## config.mk

```make
export PLATFORM = asap7
export DESIGN_NAME = seg7_scan_driver
export DESIGN_NICKNAME = d
export VERILOG_FILES = /design/src/rtl/seg7_scan_driver.sv
export SDC_FILE = /design/constraint.sdc
export NUM_CORES = 1
export LEC_CHECK = 0
export ABC_AREA = 0
export BUFFER_PORTS_ARGS = -buffer_cell BUFx2_ASAP7_75t_R
export CORE_ASPECT_RATIO = 1.75
export CORE_UTILIZATION = 28
export CORNER = BC
export DETAILED_ROUTE_END_ITERATION = 10
export GPL_TIMING_DRIVEN = 0
export SLEW_MARGIN = 20
export SYNTH_ARGS = -nofsm -noshare
export SYNTH_HDL_FRONTEND = slang
export SYNTH_SLANG_ARGS = --single-unit
```

## constraint.sdc

```tcl
# times in ps, capacitances in fF
create_clock -name clk -period 244 [get_ports clk]
set_clock_uncertainty 20 [all_clocks]
set_input_delay 48.8 -clock clk [delete_from_list [all_inputs] [get_ports clk]]
set_output_delay 48.8 -clock clk [all_outputs]
set_load 1 [all_outputs]
```

## src/rtl/seg7_scan_driver.sv

```systemverilog
// Multiplexed common-cathode 7-segment driver: double-buffered BCD word,
// per-digit decode, optional leading-zero blanking and invalid-code flag.
module seg7_scan_driver #(
    parameter int DIGITS   = 4,
    parameter int PRESCALE = 4
) (
    input  logic                  clk,
    input  logic                  rst,
    input  logic                  load,
    input  logic [4*DIGITS-1:0]   Din,
    input  logic                  blank_lz,
    output logic [6:0]            seg,
    output logic [DIGITS-1:0]     an,
    output logic                  frame_done,
    output logic                  err
);

    localparam int CW = (PRESCALE > 2) ? $clog2(PRESCALE) : 1;
    localparam int IW = $clog2(DIGITS);
    localparam int DW = 4 * DIGITS;
    localparam logic [CW-1:0] CNT_LAST = CW'(PRESCALE - 1);
    localparam logic [IW-1:0] IDX_LAST = IW'(DIGITS - 1);

    function automatic logic [6:0] decode(input logic [3:0] code);
        logic [6:0] s;
        case (code)
            4'd0:    s = 7'h3F;
            4'd1:    s = 7'h06;
            4'd2:    s = 7'h5B;
            4'd3:    s = 7'h4F;
            4'd4:    s = 7'h66;
            4'd5:    s = 7'h6D;
            4'd6:    s = 7'h7D;
            4'd7:    s = 7'h07;
            4'd8:    s = 7'h7F;
            4'd9:    s = 7'h6F;
            default: s = 7'h40;
        endcase
        return s;
    endfunction

    function automatic logic any_invalid(input logic [DW-1:0] v);
        logic bad;
        bad = 1'b0;
        for (int i = 0; i < DIGITS; i++) begin
            if (v[4*i +: 4] > 4'd9) begin
                bad = 1'b1;
            end else begin
                bad = bad;
            end
        end
        return bad;
    endfunction

    logic [CW-1:0]     cnt_q, cnt_d;
    logic [IW-1:0]     idx_q, idx_d;
    logic [DW-1:0]     act_q, act_d;
    logic [DW-1:0]     pend_q, pend_d;
    logic              act_blz_q, act_blz_d;
    logic              pend_blz_q, pend_blz_d;
    logic              pend_vld_q, pend_vld_d;
    logic              err_q, err_d;
    logic [6:0]        seg_q, seg_d;
    logic [DIGITS-1:0] an_q, an_d;
    logic              fd_q, fd_d;

    logic              wrap_s;
    logic              commit_s;
    logic [3:0]        cur_s;
    logic [DIGITS-1:0] lz_s;
    logic              above_zero_s;

    assign wrap_s   = (cnt_q == CNT_LAST);
    assign commit_s = wrap_s && (idx_q == IDX_LAST);

    // State register for scan position, buffers and registered outputs
    always_ff @(posedge clk or posedge rst) begin
        if (rst) begin
            cnt_q      <= '0;
            idx_q      <= '0;
            act_q      <= '0;
            pend_q     <= '0;
            act_blz_q  <= 1'b0;
            pend_blz_q <= 1'b0;
            pend_vld_q <= 1'b0;
            err_q      <= 1'b0;
            seg_q      <= 7'h00;
            an_q       <= '0;
            fd_q       <= 1'b0;
        end else begin
            cnt_q      <= cnt_d;
            idx_q      <= idx_d;
            act_q      <= act_d;
            pend_q     <= pend_d;
            act_blz_q  <= act_blz_d;
            pend_blz_q <= pend_blz_d;
            pend_vld_q <= pend_vld_d;
            err_q      <= err_d;
            seg_q      <= seg_d;
            an_q       <= an_d;
            fd_q       <= fd_d;
        end
    end

    // Next-state: scan counters, pending capture and frame-boundary commit
    always_comb begin
        cnt_d      = wrap_s ? CW'(0) : cnt_q + CW'(1);
        idx_d      = idx_q;
        act_d      = act_q;
        act_blz_d  = act_blz_q;
        pend_d     = pend_q;
        pend_blz_d = pend_blz_q;
        pend_vld_d = pend_vld_q;
        err_d      = err_q;
        if (wrap_s) begin
            idx_d = (idx_q == IDX_LAST) ? IW'(0) : idx_q + IW'(1);
        end else begin
            idx_d = idx_q;
        end
        if (load) begin
            pend_d     = Din;
            pend_blz_d = blank_lz;
            pend_vld_d = 1'b1;
        end else begin
            pend_vld_d = pend_vld_q;
        end
        // A load on the commit edge bypasses the pending buffer
        if (commit_s) begin
            if (load) begin
                act_d     = Din;
                act_blz_d = blank_lz;
            end else if (pend_vld_q) begin
                act_d     = pend_q;
                act_blz_d = pend_blz_q;
            end else begin
                act_d     = act_q;
            end
            pend_vld_d = 1'b0;
            err_d      = any_invalid(act_d);
        end else begin
            err_d = err_q;
        end
    end

    // Output decode for the slot position currently held in the counters
    always_comb begin
        cur_s        = 4'd0;
        an_d         = '0;
        lz_s         = '0;
        above_zero_s = 1'b1;
        for (int i = 0; i < DIGITS; i++) begin
            if (idx_q == IW'(i)) begin
                cur_s   = act_q[4*i +: 4];
                an_d[i] = 1'b1;
            end else begin
                an_d[i] = 1'b0;
            end
        end
        // Any nonzero code, valid or not, ends the run of leading zeros
        for (int i = DIGITS - 1; i >= 1; i--) begin
            if (act_q[4*i +: 4] != 4'd0) begin
                above_zero_s = 1'b0;
            end else begin
                above_zero_s = above_zero_s;
            end
            lz_s[i] = above_zero_s;
        end
        if (cnt_q == CW'(0)) begin
            an_d  = '0;
            seg_d = 7'h00;
        end else if (act_blz_q && lz_s[idx_q]) begin
            seg_d = 7'h00;
        end else begin
            seg_d = decode(cur_s);
        end
        fd_d = commit_s;
    end

    assign seg        = seg_q;
    assign an         = an_q;
    assign frame_done = fd_q;
    assign err        = err_q;

endmodule

```

## asap7_excerpts/config.mk

```make
# Excerpt of asap7/config.mk
# A value set with ?= is a default, which the design's own settings replace.
export DONT_USE_CELLS          = *x1p*_ASAP7* *xp*_ASAP7*
export DONT_USE_CELLS          += SDF* ICG*
export MIN_ROUTING_LAYER       ?= M2
export MIN_CLK_ROUTING_LAYER   ?= M4
export MAX_ROUTING_LAYER       ?= M7
```

## asap7_excerpts/tech.lef

```lef
# Excerpt of asap7/lef/asap7_tech_1x_201209.lef
LAYER M2
  TYPE ROUTING ;
  DIRECTION HORIZONTAL ;
  WIDTH 0.018 ;
  PITCH 0.045 0.036 ;
END M2
LAYER M3
  TYPE ROUTING ;
  DIRECTION VERTICAL ;
  PITCH 0.036 ;
  WIDTH 0.018 ;
END M3
LAYER M4
  TYPE ROUTING ;
  DIRECTION HORIZONTAL ;
  PITCH 0.048 ;
  WIDTH 0.024 ;
END M4
LAYER M5
  TYPE ROUTING ;
  DIRECTION VERTICAL ;
  PITCH 0.048 ;
  WIDTH 0.024 ;
END M5
LAYER M6
  TYPE ROUTING ;
  DIRECTION HORIZONTAL ;
  PITCH 0.064 ;
  WIDTH 0.032 ;
END M6
LAYER M7
  TYPE ROUTING ;
  DIRECTION VERTICAL ;
  PITCH 0.064 ;
  WIDTH 0.032 ;
  TYPE ROUTING ;
  DIRECTION VERTICAL ;
END M7
# Excerpt of asap7/lef/asap7sc7p5t_28_R_1x_220121a.lef
SITE asap7sc7p5t
  CLASS CORE ;
  SIZE 0.054 BY 0.270 ;
END asap7sc7p5t
```

## asap7_excerpts/setRC.tcl

```tcl
# Excerpt of asap7/setRC.tcl
# kohm/um and fF/um, for estimates until the routed wires are extracted.
set_layer_rc -layer M2 -resistance 4.62311E-02 -capacitance 1.84542E-01
set_layer_rc -layer M3 -resistance 3.63251E-02 -capacitance 1.53955E-01
set_layer_rc -layer M4 -resistance 2.03083E-02 -capacitance 1.89434E-01
set_layer_rc -layer M5 -resistance 1.93005E-02 -capacitance 1.71593E-01
set_layer_rc -layer M6 -resistance 1.18619E-02 -capacitance 1.76146E-01
set_layer_rc -layer M7 -resistance 1.25311E-02 -capacitance 1.47030E-01
set_wire_rc -signal -resistance 3.23151E-02 -capacitance 1.73323E-01
set_wire_rc -clock -resistance 5.13971E-02 -capacitance 1.44549E-01
```

## asap7_excerpts/cells.lib

```liberty
/* Excerpt of the cell library that the flow read, with its values unchanged. Cells: for some kinds
   of gate, the type with the most total area after synthesis of the first run. It also covers part
   of the worst setup path after layout of the first run. Some of that path's arcs have their delay
   table, with only the index points near the path's slews and loads. Where several tables fit an
   arc's edges, the slowest sets its delay; tables that set no delay on this path are left out.
   Further tables are examples, with their first few index points only. Units and nominal
   conditions, the same in each file, are given once. Other cells, attributes and tables are
   omitted. */
/* asap7/lib/NLDM/asap7sc7p5t_INVBUF_RVT_FF_nldm_220122.lib.gz */
library (asap7sc7p5t_INVBUF_RVT_FF_nldm_211120) {
  delay_model : table_lookup;
  capacitive_load_unit (1,ff);
  leakage_power_unit : "1pW";
  time_unit : "1ps";
  voltage_unit : "1V";
  nom_temperature : 0;
  nom_voltage : 0.77;
  operating_conditions (PVT_0P77V_0C) {
    process : 1;
    temperature : 0;
    voltage : 0.77;
  }
  lu_table_template (delay_template_7x7_x1) {
    variable_1 : input_net_transition;
    variable_2 : total_output_net_capacitance;
  }
  cell (BUFx6f_ASAP7_75t_R) {
    area : 0.1458;
    pin (Y) {
      direction : output;
      function : "A";
      timing () {
        related_pin : "A";
        timing_sense : positive_unate;
        timing_type : combinational;
        cell_rise (delay_template_7x7_x1) {
          index_1 ("10, 20, 40");
          index_2 ("5.76, 11.52, 23.04");
          values ( \
            "14.4453, 17.3573, 22.7503", \
            "17.0001, 19.9247, 25.3504", \
            "20.5212, 23.5191, 28.9429" \
          );
        }
        cell_fall (delay_template_7x7_x1) {
          index_1 ("10, 20");
          index_2 ("2.88, 5.76");
          values ( \
            "13.3651, 14.9841", \
            "16.4406, 18.0847" \
          );
        }
      }
    }
    pin (A) {
      direction : input;
      capacitance : 1.33316;
      rise_capacitance : 1.33316;
      fall_capacitance : 1.32962;
    }
  }
  cell (INVx1_ASAP7_75t_R) {
    area : 0.04374;
    leakage_power () {
      value : 32.6162;
    }
    pin (Y) {
      direction : output;
      function : "!A";
    }
    pin (A) {
      direction : input;
      capacitance : 0.683716;
      rise_capacitance : 0.683678;
      fall_capacitance : 0.683716;
    }
  }
}
/* asap7/lib/NLDM/asap7sc7p5t_OA_RVT_FF_nldm_211120.lib.gz */
library (asap7sc7p5t_OA_RVT_FF_nldm_211120) {
  lu_table_template (delay_template_7x7_x1) {
    variable_1 : input_net_transition;
    variable_2 : total_output_net_capacitance;
  }
  cell (OA211x2_ASAP7_75t_R) {
    area : 0.11664;
    pin (Y) {
      direction : output;
      function : "(A1 * B * C) + (A2 * B * C)";
      timing () {
        related_pin : "A2";
        timing_sense : positive_unate;
        timing_type : combinational;
        cell_fall (delay_template_7x7_x1) {
          index_1 ("5, 10");
          index_2 ("1.44, 2.88");
          values ( \
            "22.2619, 25.0591", \
            "23.5575, 26.3436" \
          );
        }
      }
      timing () {
        related_pin : "B";
        timing_sense : positive_unate;
        timing_type : combinational;
        when : "(A1 * A2 * C)";
        cell_fall (delay_template_7x7_x1) {
          index_1 ("10, 20");
          index_2 ("1.44, 2.88, 5.76");
          values ( \
            "27.1545, 30.0301, 34.6137", \
            "30.2822, 33.1619, 37.7473" \
          );
        }
      }
    }
    pin (A1) {
      direction : input;
      capacitance : 0.541166;
      rise_capacitance : 0.536639;
      fall_capacitance : 0.541166;
    }
    pin (A2) {
      direction : input;
      capacitance : 0.570419;
      rise_capacitance : 0.570067;
      fall_capacitance : 0.570419;
    }
    pin (B) {
      direction : input;
      capacitance : 0.437017;
      rise_capacitance : 0.437017;
      fall_capacitance : 0.430291;
    }
    pin (C) {
      direction : input;
      capacitance : 0.447261;
      rise_capacitance : 0.447261;
      fall_capacitance : 0.439142;
    }
  }
  cell (OA21x2_ASAP7_75t_R) {
    area : 0.10206;
    leakage_power () {
      value : 118.393;
    }
    pin (Y) {
      direction : output;
      function : "(A1 * B) + (A2 * B)";
    }
    pin (A1) {
      direction : input;
      capacitance : 0.618357;
      rise_capacitance : 0.61012;
      fall_capacitance : 0.618357;
    }
    pin (A2) {
      direction : input;
      capacitance : 0.64849;
      rise_capacitance : 0.64849;
      fall_capacitance : 0.648421;
    }
    pin (B) {
      direction : input;
      capacitance : 0.636321;
      rise_capacitance : 0.636321;
      fall_capacitance : 0.629252;
    }
  }
}
/* asap7/lib/NLDM/asap7sc7p5t_SIMPLE_RVT_FF_nldm_211120.lib.gz */
library (asap7sc7p5t_SIMPLE_RVT_FF_nldm_250407) {
  lu_table_template (delay_template_7x7) {
    variable_1 : input_net_transition;
    variable_2 : total_output_net_capacitance;
  }
  cell (NAND2x1_ASAP7_75t_R) {
    area : 0.08748;
    cell_leakage_power : 73.0228;
    leakage_power () {
      value : 73.0228;
    }
    pin (Y) {
      direction : output;
      function : "(!A) + (!B)";
      timing () {
        related_pin : "A";
        timing_sense : negative_unate;
        timing_type : combinational;
        cell_fall (delay_template_7x7) {
          index_1 ("10, 20");
          index_2 ("0.72, 1.44");
          values ( \
            "6.52672, 8.19198", \
            "7.63134, 9.55224" \
          );
        }
      }
    }
    pin (A) {
      direction : input;
      capacitance : 1.07898;
      rise_capacitance : 1.07898;
      fall_capacitance : 1.04531;
    }
    pin (B) {
      direction : input;
      capacitance : 1.08055;
      rise_capacitance : 1.07894;
      fall_capacitance : 1.08055;
    }
  }
  cell (OR4x2_ASAP7_75t_R) {
    area : 0.11664;
    pin (Y) {
      direction : output;
      function : "(A) + (B) + (C) + (D)";
      timing () {
        related_pin : "B";
        timing_sense : positive_unate;
        timing_type : combinational;
        cell_fall (delay_template_7x7) {
          index_1 ("5, 10, 20");
          index_2 ("2.88, 5.76, 11.52");
          values ( \
            "33.1507, 38.3997, 46.9631", \
            "34.1029, 39.3493, 47.9398", \
            "36.2135, 41.4584, 50.0531" \
          );
        }
      }
    }
    pin (A) {
      direction : input;
      capacitance : 0.656953;
      rise_capacitance : 0.656953;
      fall_capacitance : 0.655805;
    }
    pin (B) {
      direction : input;
      capacitance : 0.61397;
      rise_capacitance : 0.602273;
      fall_capacitance : 0.61397;
    }
    pin (C) {
      direction : input;
      capacitance : 0.611683;
      rise_capacitance : 0.599487;
      fall_capacitance : 0.611683;
    }
    pin (D) {
      direction : input;
      capacitance : 0.629715;
      rise_capacitance : 0.616013;
      fall_capacitance : 0.629715;
    }
  }
}
/* asap7/lib/NLDM/asap7sc7p5t_SEQ_RVT_FF_nldm_220123.lib */
library (asap7sc7p5t_SEQ_RVT_FF_nldm_220123) {
  lu_table_template (delay_template_7x7) {
    variable_1 : input_net_transition;
    variable_2 : total_output_net_capacitance;
  }
  power_lut_template (passive_power_template_7x1) {
    variable_1 : input_transition_time;
  }
  cell (DFFASRHQNx1_ASAP7_75t_R) {
    area : 0.37908;
    leakage_power () {
      value : 190.671;
    }
    pin (QN) {
      direction : output;
      function : "IQN";
      timing () {
        related_pin : "CLK";
        timing_sense : non_unate;
        timing_type : rising_edge;
        cell_rise (delay_template_7x7) {
          index_1 ("20, 40");
          index_2 ("2.88, 5.76");
          values ( \
            "50.5411, 60.2201", \
            "54.4694, 64.1477" \
          );
        }
      }
    }
    pin (CLK) {
      direction : input;
      capacitance : 0.503152;
      rise_capacitance : 0.503152;
      fall_capacitance : 0.502958;
      internal_power () {
        when : "(!D * !RESETN * !SETN * !QN)";
        rise_power (passive_power_template_7x1) {
          index_1 ("5, 10");
          values ( \
            "0.3345, 0.32966" \
          );
        }
      }
    }
    pin (D) {
      direction : input;
      capacitance : 0.623429;
      rise_capacitance : 0.623429;
      fall_capacitance : 0.620511;
    }
    pin (RESETN) {
      direction : input;
      capacitance : 0.802909;
      rise_capacitance : 0.802909;
      fall_capacitance : 0.800303;
    }
    pin (SETN) {
      direction : input;
      capacitance : 1.16446;
      rise_capacitance : 1.16211;
      fall_capacitance : 1.16446;
    }
    ff (IQN,IQNN) {
      clear : "!SETN";
      clocked_on : "CLK";
      next_state : "!D";
      preset : "!RESETN";
    }
  }
}
```

# Yosys cells after proc, flatten, opt, wreduce, memory -nomap -nowiden
# Memories as Yosys holds them, arrays and structs flattened.
# Index checks and enable logic that the tools add are counted.
# op_classes
addsub,2
multipliers,0
div,0
order_cmp,5
n_eq_ne,4
shift,0
mux,29
bitwise,0
n_reduce_logical,10
# op_table
operator,n
16-bit 2-to-1 mux,3
4-bit 2-to-1 mux,5
"4-bit > comparator, second input constant",4
1-bit 2-to-1 mux,16
7-bit 2-to-1 mux,2
4-bit nonzero test,3
"2-bit equality test, second input constant",3
"2-bit by 1-bit adder with 2-bit output, second input constant",2
2-bit logical NOT,2
2-bit 2-to-1 mux,2
2-bit nonzero test,2
"2-bit by 3-bit less-than comparator with 1-bit output, second input constant",1
1-bit binary-select mux with 2-bit select,1
"2-bit by 1-bit equality test with 1-bit output, second input constant",1
1-bit logical AND,2
2-bit AND reduction,1
# word_totals
regBits,52
latchBits,0
ramBits,0
mem_bits_ro,112
in_bits,20
out_inout_bits,13
elab_cells,62
memories,1
# memory_table
memory,depth,width,read_ports,rd_clocked_by_memory_dff,write_ports,line_no,text
(no name shown),16,7,1,0,0,26,case (code)

# Depth between registers and ports, before layout
# Gate-level depths: netlist of the first run.
# logic_depth
word_depth,9
ltp_mapped,7
depth_no_buf,5

# Worst setup path after synthesis of the first run
# OpenSTA, ideal clock, no wires.
# synth_timing
kind,flip-flop to flip-flop
from,register idx_q[1]
to,register seg_q[3] (netlist: seg[3])
setup_ps,5.9
arrival_time_ps,191.9
required_ps,218.1
setup_slack_ps,26.2
path_stages_with_launch,8
path_buffers,2
period_less_slack_ps,217.8
cell_sequence,DFFASRHQNx1 > BUFx6f > NAND2x1 > OA211x2 > BUFx6f > OR4x2 > OA21x2 > OA211x2
# synth_via
elab_chain_len,8
elab_cells_between_ends,14
classes_between,eq/ne (3); mux (8); reduce/logical (2); memory (1)
# synth_rtl
element,line_no,text
start: declaration,56,"logic [IW-1:0] idx_q, idx_d;"
start signal: assignment,92,idx_q <= idx_d;
2-bit logical NOT,152,if (idx_q == IW'(i)) begin
4-bit 2-to-1 mux (4 in series),152,
memory 16 x 7 bit,-,
7-bit 2-to-1 mux *,171,end else if (act_blz_q && lz_s[idx_q]) begin
7-bit 2-to-1 mux *,168,if (cnt_q == CW'(0)) begin
via seg_d[3],63,"logic [6:0] seg_q, seg_d;"
end signal: assignment,99,seg_q <= seg_d;
end: declaration,63,
# The timed path passes the listed nets; every way through them passes the cells marked *. The select of a mux whose other input is x is not followed.
# A chain may end at the register's enable or synchronous reset.

# Final worst setup path of the first run
# Ends and elaborated chain as after synthesis.

# The excerpt's cells in the synthesized netlist of the first run
# synth_cell_usage
lib_cell,n,total_area_um2
DFFASRHQNx1,52,19.712
OA21x2,46,4.695
NAND2x1,48,4.199
OA211x2,19,2.216
INVx1,38,1.662
BUFx6f,4,0.583
OR4x2,1,0.117
other types (21),84,8.077
all cells,292,41.261

# Slew, load and delay along the final worst setup path of the first run
# With extracted wires. A load is pins plus wire; the timer also models wire resistance, so a delay can differ from the table's value at that load.
# layout_launch
kind,flip-flop to flip-flop
launch_clock_arrival_ps,43.2
# layout_arcs
lib_cell,pins,edges,wire_delay_in_ps,input_slew_ps,fanout,load_cap_fF,cell_delay_ps
DFFASRHQNx1,CLK->QN,rise->rise,0.0,20.1,3,3.26,51.7
BUFx6f,A->Y,rise->rise,0.2,30.0,10,8.97,20.0
NAND2x1,A->Y,rise->fall,1.1,14.0,1,0.52,6.5
OA211x2,B->Y,fall->fall,0.0,10.6,1,1.38,27.2
BUFx6f,A->Y,fall->fall,0.1,10.9,5,5.48,14.9
OR4x2,B->Y,fall->fall,0.3,8.4,5,6.05,39.1
OA21x2,A2->Y,fall->fall,0.8,25.1,1,0.65,21.1
OA211x2,A2->Y,fall->fall,0.0,6.4,1,0.69,21.2
# layout_path_end
arrival_time_ps,247.6
required_ps,266.1
setup_slack_ps,18.5

==> qor.csv, run 1 <==
stage,metric,value,unit
power_and_ir_drop,Leak,25.4,nW
sta,RSZ-0062 raised after global routing,no,
power_and_ir_drop,Final Power,0.000656,W
sta,final period utilization,92.4,%
logic_synthesis,mapped cell area,41.3,µm²
sta,Fin. Hold Viols,0,
floorplan,Die ar.,202,µm²
placed_design,Post-DP Area,49.6,µm²
worst_setup_path,CP Buf/Inv Count,2,
cts,Post-CTS Repair Setup Buffers,0,
detailed_routing,DRC viols,0,
cts,worst skew pair latency,44,ps
detailed_routing,Via Count,2708,
power_and_ir_drop,Sequential Power Share,43.5,%
logic_synthesis,synthesized instance count,292,
power_and_ir_drop,clock power share,34.0,%
final_layout,NumNets Final,418,
final_layout,"most common cell after layout, fill and taps aside",BUFx2,
logic_synthesis,Synth cell types,28,
worst_setup_path,reg2reg setup slack,19,ps
power_and_ir_drop,Switching Share,28.8,%
cts,clock buffer depth,2,
cts,clock slew at reported path FFs,21,ps
final_layout,number of inserted diodes,0,
sta,slew margin rel.,73.7,%
worst_setup_path,startpoint types,flop,
detailed_routing,vias per cell,5.24,
global_routing,vias in the first global route,2696,
worst_setup_path,CP cell instances,"BUFx6f, NAND2x1, OA211x2, BUFx6f, OR4x2, OA21x2, OA211x2",
worst_setup_path,slowest stage cell on the critical path,DFFASRHQNx1,
floorplan,Initial Utilization,28.4,%
logic_synthesis,syn_area_per_cell,0.141,µm²
min_path,worst min path class,input port to flop,
power_and_ir_drop,Gate power share,22.5,%
sta,Max Fclk,4440,MHz
sta,Setup TNS Final,0,ps
worst_setup_path,worst path arrival time,248,ps
sta,Worst-Margin Slew,84.1,ps
logic_synthesis,"area leader, netlist",DFFASRHQNx1,
cts,clock sink count,52,
detailed_routing,Routed Wire Length,732,µm
worst_setup_path,top cell family by delay on the critical path,compound AO/OA/AOI/OAI gates,
placed_design,placed cell count,494,
cts,H-tree lvl count,2,
power_and_ir_drop,worst vdd ir,3640,µV
logic_synthesis,post-synthesis sequential area ratio,47.8,%
floorplan,Core ar.,145,µm²
placed_design,DP Wirelength,599,µm
floorplan,Row Count,59,
final_layout,fin cells,517,
detailed_routing,number of DRC markers in iteration 0,26,
sta,final setup vio count,0,
detailed_routing,Detail Route Antenna Nets,0,
cts,CTS tree,done,
sta,Final Max Slew Viols,0,
global_routing,first-pass GRT wire length,1240,µm
final_layout,P&R area growth vs syn,25.7,%
global_routing,gr usage total,4.78,%
detailed_routing,wire per inst,1.42,µm
global_routing,gr ovfl total,0,
power_and_ir_drop,PwrDens,12700,nW/µm²
final_layout,multi-input logic area,18.0,µm²
power_and_ir_drop,Power Internal,0.000467,W
outcome,outcome,"finished, final reports clean",
worst_setup_path,Critical Path Max Stage Delay,52,ps
worst_setup_path,required time worst endpoint,266,ps
floorplan,Ports,33,
cts,Root Buffer,BUFx4,
final_layout,Reg area,19.7,µm²
worst_setup_path,"Max FO, Critical Path",10,
logic_synthesis,main area contributors after synthesis,"DFFASRHQNx1 48%, OA21x2 11%, NAND2x1 10%, OA211x2 5.4%, INVx1 4.0%",
detailed_routing,DR pass1 iterations,2,
logic_synthesis,"FF+latch count, synth",52,
placed_design,gpl congestion,0.536,
global_routing,largest net degree at the start of global routing,30,
floorplan,Die Y,18.1,µm
logic_synthesis,Synthesis Warnings,1,
sta,hold_ws,7.41,ps
final_layout,Fillers,741,
logic_synthesis,post-synth top area share,47.8,%
placed_design,PortBufs,32,
final_layout,share of layout cells above drive strength 1,40.4,%
floorplan,DIE WIDTH,11.2,µm
worst_setup_path,Setup crit end kind,flop,
flow_run,max_cap viols,0,
power_and_ir_drop,sw power,0.000189,W
sta,post-layout min period,225,ps
final_layout,Final Cell Area,51.8,µm²
worst_setup_path,critical path class,flop to flop,
cts,total CTS buffers,5,
final_layout,"commonest cells after routing, fill and taps aside","61 x BUFx2, 52 x DFFASRHQNx1, 52 x TIEHIx1",
==> final cells by class <==
class | count | area share (%)
inverter | 40 | 3.49
multi-input combinational | 180 | 34.8
tap | 118 | 6.64
clock buffer | 8 | 2.22
timing repair buffer | 48 | 7.23
buffer | 19 | 3.26
tie | 52 | 4.39
sequential | 52 | 38.0
==> metal layers <==
metal / GRT usage, % / vias up / routed length [µm]
M7: 0 / - / 0
M6: 0 / 0 / 0
M5: 1.46 / 0 / 19
M4: 1.29 / 19 / 34
M3: 11.7 / 82 / 440
M2: 8.44 / 1486 / 238
M1: - / 1121 / -
==> what timing repair did <==
action / in CTS / in global routing
hold buffers: 15 / 0
gates resized for setup: 0 / 0
endpoints found under the hold margin: 16 / 0
==> path summary, 6_finish.rpt <==
path | to | start | depth (start not counted)
max | seg[3]$_DFF_PP0_ | idx_q[1]$_DFFE_PP0P_ | 7
min | pend_q[3]$_DFFE_PP0P_ | Din[3] | 3
max reg2reg | seg[3]$_DFF_PP0_ | idx_q[1]$_DFFE_PP0P_ | 7
min reg2reg | cnt_q[0]$_DFF_PP0_ | cnt_q[0]$_DFF_PP0_ | 0
max in group asynchronous | act_q[12]$_DFFE_PP0P_ | rst | 4
min in group asynchronous | pend_q[3]$_DFFE_PP0P_ | rst | 3
==> Yosys cell counts <==
cell,instances
AO22x1,1
OA21x2,46
OR5x1,1
TIEHIx1,1
BUFx2,14
OR2x2,5
BUFx6f,4
AND3x1,5
NAND2x1,48
OA31x2,2
BUFx3,1
INVx3,1
OR4x2,1
OA211x2,19
INVx2,1
DFFASRHQNx1,52
XOR2x2,1
OAI22x1,3
NOR2x1,6
XNOR2x2,1
INVx1,38
OR3x1,8
OAI21x1,4
AO21x1,9
AND2x2,8
AOI21x1,5
AND4x1,2
OR4x1,5
==> power by group through the flow <==
| stage | sequential (W) | clock (W) | combinational, W |
|---|---|---|---|
| 6_report | 0.000285 | 0.000223 | 0.000148 |
| 3_3_place_gp | 0.000294 | 0 | 0.000140 |
| 3_5_place_dp | 0.000293 | 0 | 0.000143 |
| 5_1_grt | 0.000287 | 0.000236 | 0.000156 |
| 4_1_cts | 0.000286 | 0.000228 | 0.000149 |
| 2_1_floorplan | 0.000291 | 0 | 0.000122 |
==> cell families after synthesis <==
logic type	after synthesis	synth area share (%)
xor+xnor	2	0.777
other cells	1	0.106
compound gates	89	23.6
simple gates	89	19.3
flops	52	47.8
buf+inv	59	8.45
==> flip-flops by register name, indices dropped and copies added, names as in the netlist, 2 cells and up <==
register  cells
idx_q         2
an            4
cnt_q         2
act_q        16
pend_q       16
seg           7
==> worst min-delay path, stage by stage <==
cell,delay (ps)
BUFx2,10
OR2x2,15
OA21x2,11
==> per-stage QoR <==
step	setup slack, ps	utilization, %
CTS	19.5	35.7
floorplan	26.2	-
global placement	12.8	33.9
finish	18.5	35.7
detailed placement	12.5	34.1
global route	13.8	35.7
(Power assumes the default switching activity.)
==> inputs of run 2 (changes only) <==
- PLACE_DENSITY: unset -> 0.45
==> qor.csv, run 2 (synthesized netlist as in run 1, its figures left out) <==
stage,metric,value,unit,change
outcome,outcome,"finished, final reports clean",,unchanged
power_and_ir_drop,Leak,25.4,nW,unchanged
detailed_routing,number of DRC markers in iteration 0,37,,was 26
power_and_ir_drop,clock power share,34.2,%,was 34.0%
cts,CTS tree,done,,unchanged
final_layout,"commonest cells after routing, fill and taps aside","61 x BUFx2, 52 x DFFASRHQNx1, 52 x TIEHIx1",,unchanged
sta,RSZ-0062 raised after global routing,no,,unchanged
sta,Max Fclk,4390,MHz,was 4440 MHz
power_and_ir_drop,Gate power share,22.5,%,about the same
worst_setup_path,Critical Path Max Stage Delay,52,ps,about the same
power_and_ir_drop,Power Internal,0.000467,W,about the same
worst_setup_path,required time worst endpoint,264,ps,was 266 ps
detailed_routing,Detail Route Antenna Nets,0,,unchanged
sta,final period utilization,93.4,%,was 92.4%
detailed_routing,wire per inst,1.51,µm,was 1.42 µm
final_layout,Final Cell Area,51.8,µm²,unchanged
final_layout,P&R area growth vs syn,25.7,%,unchanged
sta,Final Max Slew Viols,0,,unchanged
floorplan,Die ar.,202,µm²,unchanged
cts,worst skew pair latency,44,ps,about the same
flow_run,max_cap viols,0,,unchanged
worst_setup_path,CP cell instances,"BUFx6f, NAND2x1, OA211x2, BUFx6f, OR4x2, OA21x2, OA211x2",,unchanged
global_routing,vias in the first global route,2671,,was 2696
worst_setup_path,critical path class,flop to flop,,unchanged
global_routing,gr usage total,4.95,%,was 4.78%
sta,Setup TNS Final,0,ps,unchanged
worst_setup_path,Setup crit end kind,flop,,unchanged
worst_setup_path,startpoint types,flop,,unchanged
power_and_ir_drop,sw power,0.000191,W,was 0.000189 W
placed_design,DP Wirelength,634,µm,was 599 µm
cts,clock slew at reported path FFs,21,ps,about the same
floorplan,DIE WIDTH,11.2,µm,unchanged
cts,clock buffer depth,2,,unchanged
detailed_routing,vias per cell,5.17,,was 5.24
final_layout,NumNets Final,418,,unchanged
global_routing,gr ovfl total,0,,unchanged
global_routing,largest net degree at the start of global routing,33,,was 30
floorplan,Row Count,59,,unchanged
sta,Worst-Margin Slew,77.2,ps,was 84.1 ps
floorplan,Core ar.,145,µm²,unchanged
cts,clock sink count,52,,unchanged
cts,Root Buffer,BUFx4,,unchanged
sta,hold_ws,7.53,ps,was 7.41 ps
power_and_ir_drop,Switching Share,29.0,%,was 28.8%
power_and_ir_drop,worst vdd ir,3440,µV,was 3640 µV
final_layout,"most common cell after layout, fill and taps aside",BUFx2,,unchanged
cts,H-tree lvl count,2,,unchanged
power_and_ir_drop,PwrDens,12700,nW/µm²,about the same
final_layout,Fillers,715,,was 741
power_and_ir_drop,Sequential Power Share,43.3,%,was 43.5%
final_layout,number of inserted diodes,0,,unchanged
placed_design,Post-DP Area,49.6,µm²,unchanged
sta,slew margin rel.,75.9,%,was 73.7%
detailed_routing,DRC viols,0,,unchanged
final_layout,share of layout cells above drive strength 1,40.4,%,unchanged
detailed_routing,Routed Wire Length,782,µm,was 732 µm
placed_design,PortBufs,32,,unchanged
cts,total CTS buffers,5,,unchanged
sta,post-layout min period,228,ps,was 225 ps
global_routing,first-pass GRT wire length,1260,µm,was 1240 µm
worst_setup_path,"Max FO, Critical Path",10,,unchanged
worst_setup_path,slowest stage cell on the critical path,DFFASRHQNx1,,unchanged
worst_setup_path,worst path arrival time,248,ps,about the same
sta,Fin. Hold Viols,0,,unchanged
detailed_routing,Via Count,2672,,was 2708
floorplan,Ports,33,,unchanged
min_path,worst min path class,input port to async pin,,was input port to flop
detailed_routing,DR pass1 iterations,3,,was 2
placed_design,gpl congestion,0.518,,was 0.536
floorplan,Die Y,18.1,µm,unchanged
sta,final setup vio count,0,,unchanged
floorplan,Initial Utilization,28.4,%,unchanged
-- run 2: layer usage --
layer	track usage (%)	vias to the layer above	routed length, µm
M7	0	-	0
M6	0	0	0
M5	1.54	0	21
M4	1.23	18	30
M3	12.5	63	465
M2	8.36	1470	264
M1	-	1121	-
-- run 2: path summary, 6_finish.rpt --
kind,startpoint,end,slack (ps),cells past startpoint
setup / recovery,idx_q[1]$_DFFE_PP0P_,seg[3]$_DFF_PP0_,16,7
hold / removal,rst,seg[4]$_DFF_PP0_,8,3
setup reg to reg,idx_q[1]$_DFFE_PP0P_,seg[3]$_DFF_PP0_,16,7
hold reg to reg,cnt_q[0]$_DFF_PP0_,cnt_q[0]$_DFF_PP0_,23,0
max in group asynchronous,rst,pend_q[15]$_DFFE_PP0P_,144,4
min in group clk,Din[3],pend_q[3]$_DFFE_PP0P_,8,3
-- run 2: timing repair --
action / CTS / global route
hold endpoints to repair: 34 / 0
resized for setup: 0 / 0
hold buffers: 15 / 0
setup buffers: 0 / 0
-- run 2: cell type report --
cell class	instances	area, µm²	share of cell area [%]
buffer	19	1.69	3.26
clock buffer	8	1.15	2.22
inverter	40	1.81	3.49
multi-input combinational	180	18.0	34.8
sequential	52	19.7	38.0
tap	118	3.44	6.64
tie	52	2.27	4.39
timing repair buffer	48	3.75	7.23
-- run 2: worst max-delay path: cells and delay by family (launching register included) --
family	cells	cell delay, ps
and+or+nand+nor	2	47
DFF	1	52
buffers and inverters	2	35
AOI/OAI and AO/OA	3	70
-- run 2: power groups by stage --
| stage | Sequential (W) | Combinational [W] | Clock [W] |
|---|---|---|---|
| after floorplan | 0.000291 | 0.000122 | 0 |
| after detailed placement | 0.000293 | 0.000144 | 0 |
| after global routing | 0.000286 | 0.000157 | 0.000238 |
| after global placement | 0.000294 | 0.000141 | 0 |
| final | 0.000285 | 0.000148 | 0.000225 |
| after CTS | 0.000285 | 0.000150 | 0.000231 |
-- run 2: through the flow --
step	setup slack (ps)	std cells	util, %	power [W]
after global routing	12.5	517	35.7	0.000682
after global placement	11.3	493	33.9	0.000435
after floorplan	26.2	343	-	0.000412
final	16.0	517	35.7	0.000659
after detailed placement	12.0	494	34.1	0.000437
after CTS	15.7	517	35.7	0.000666
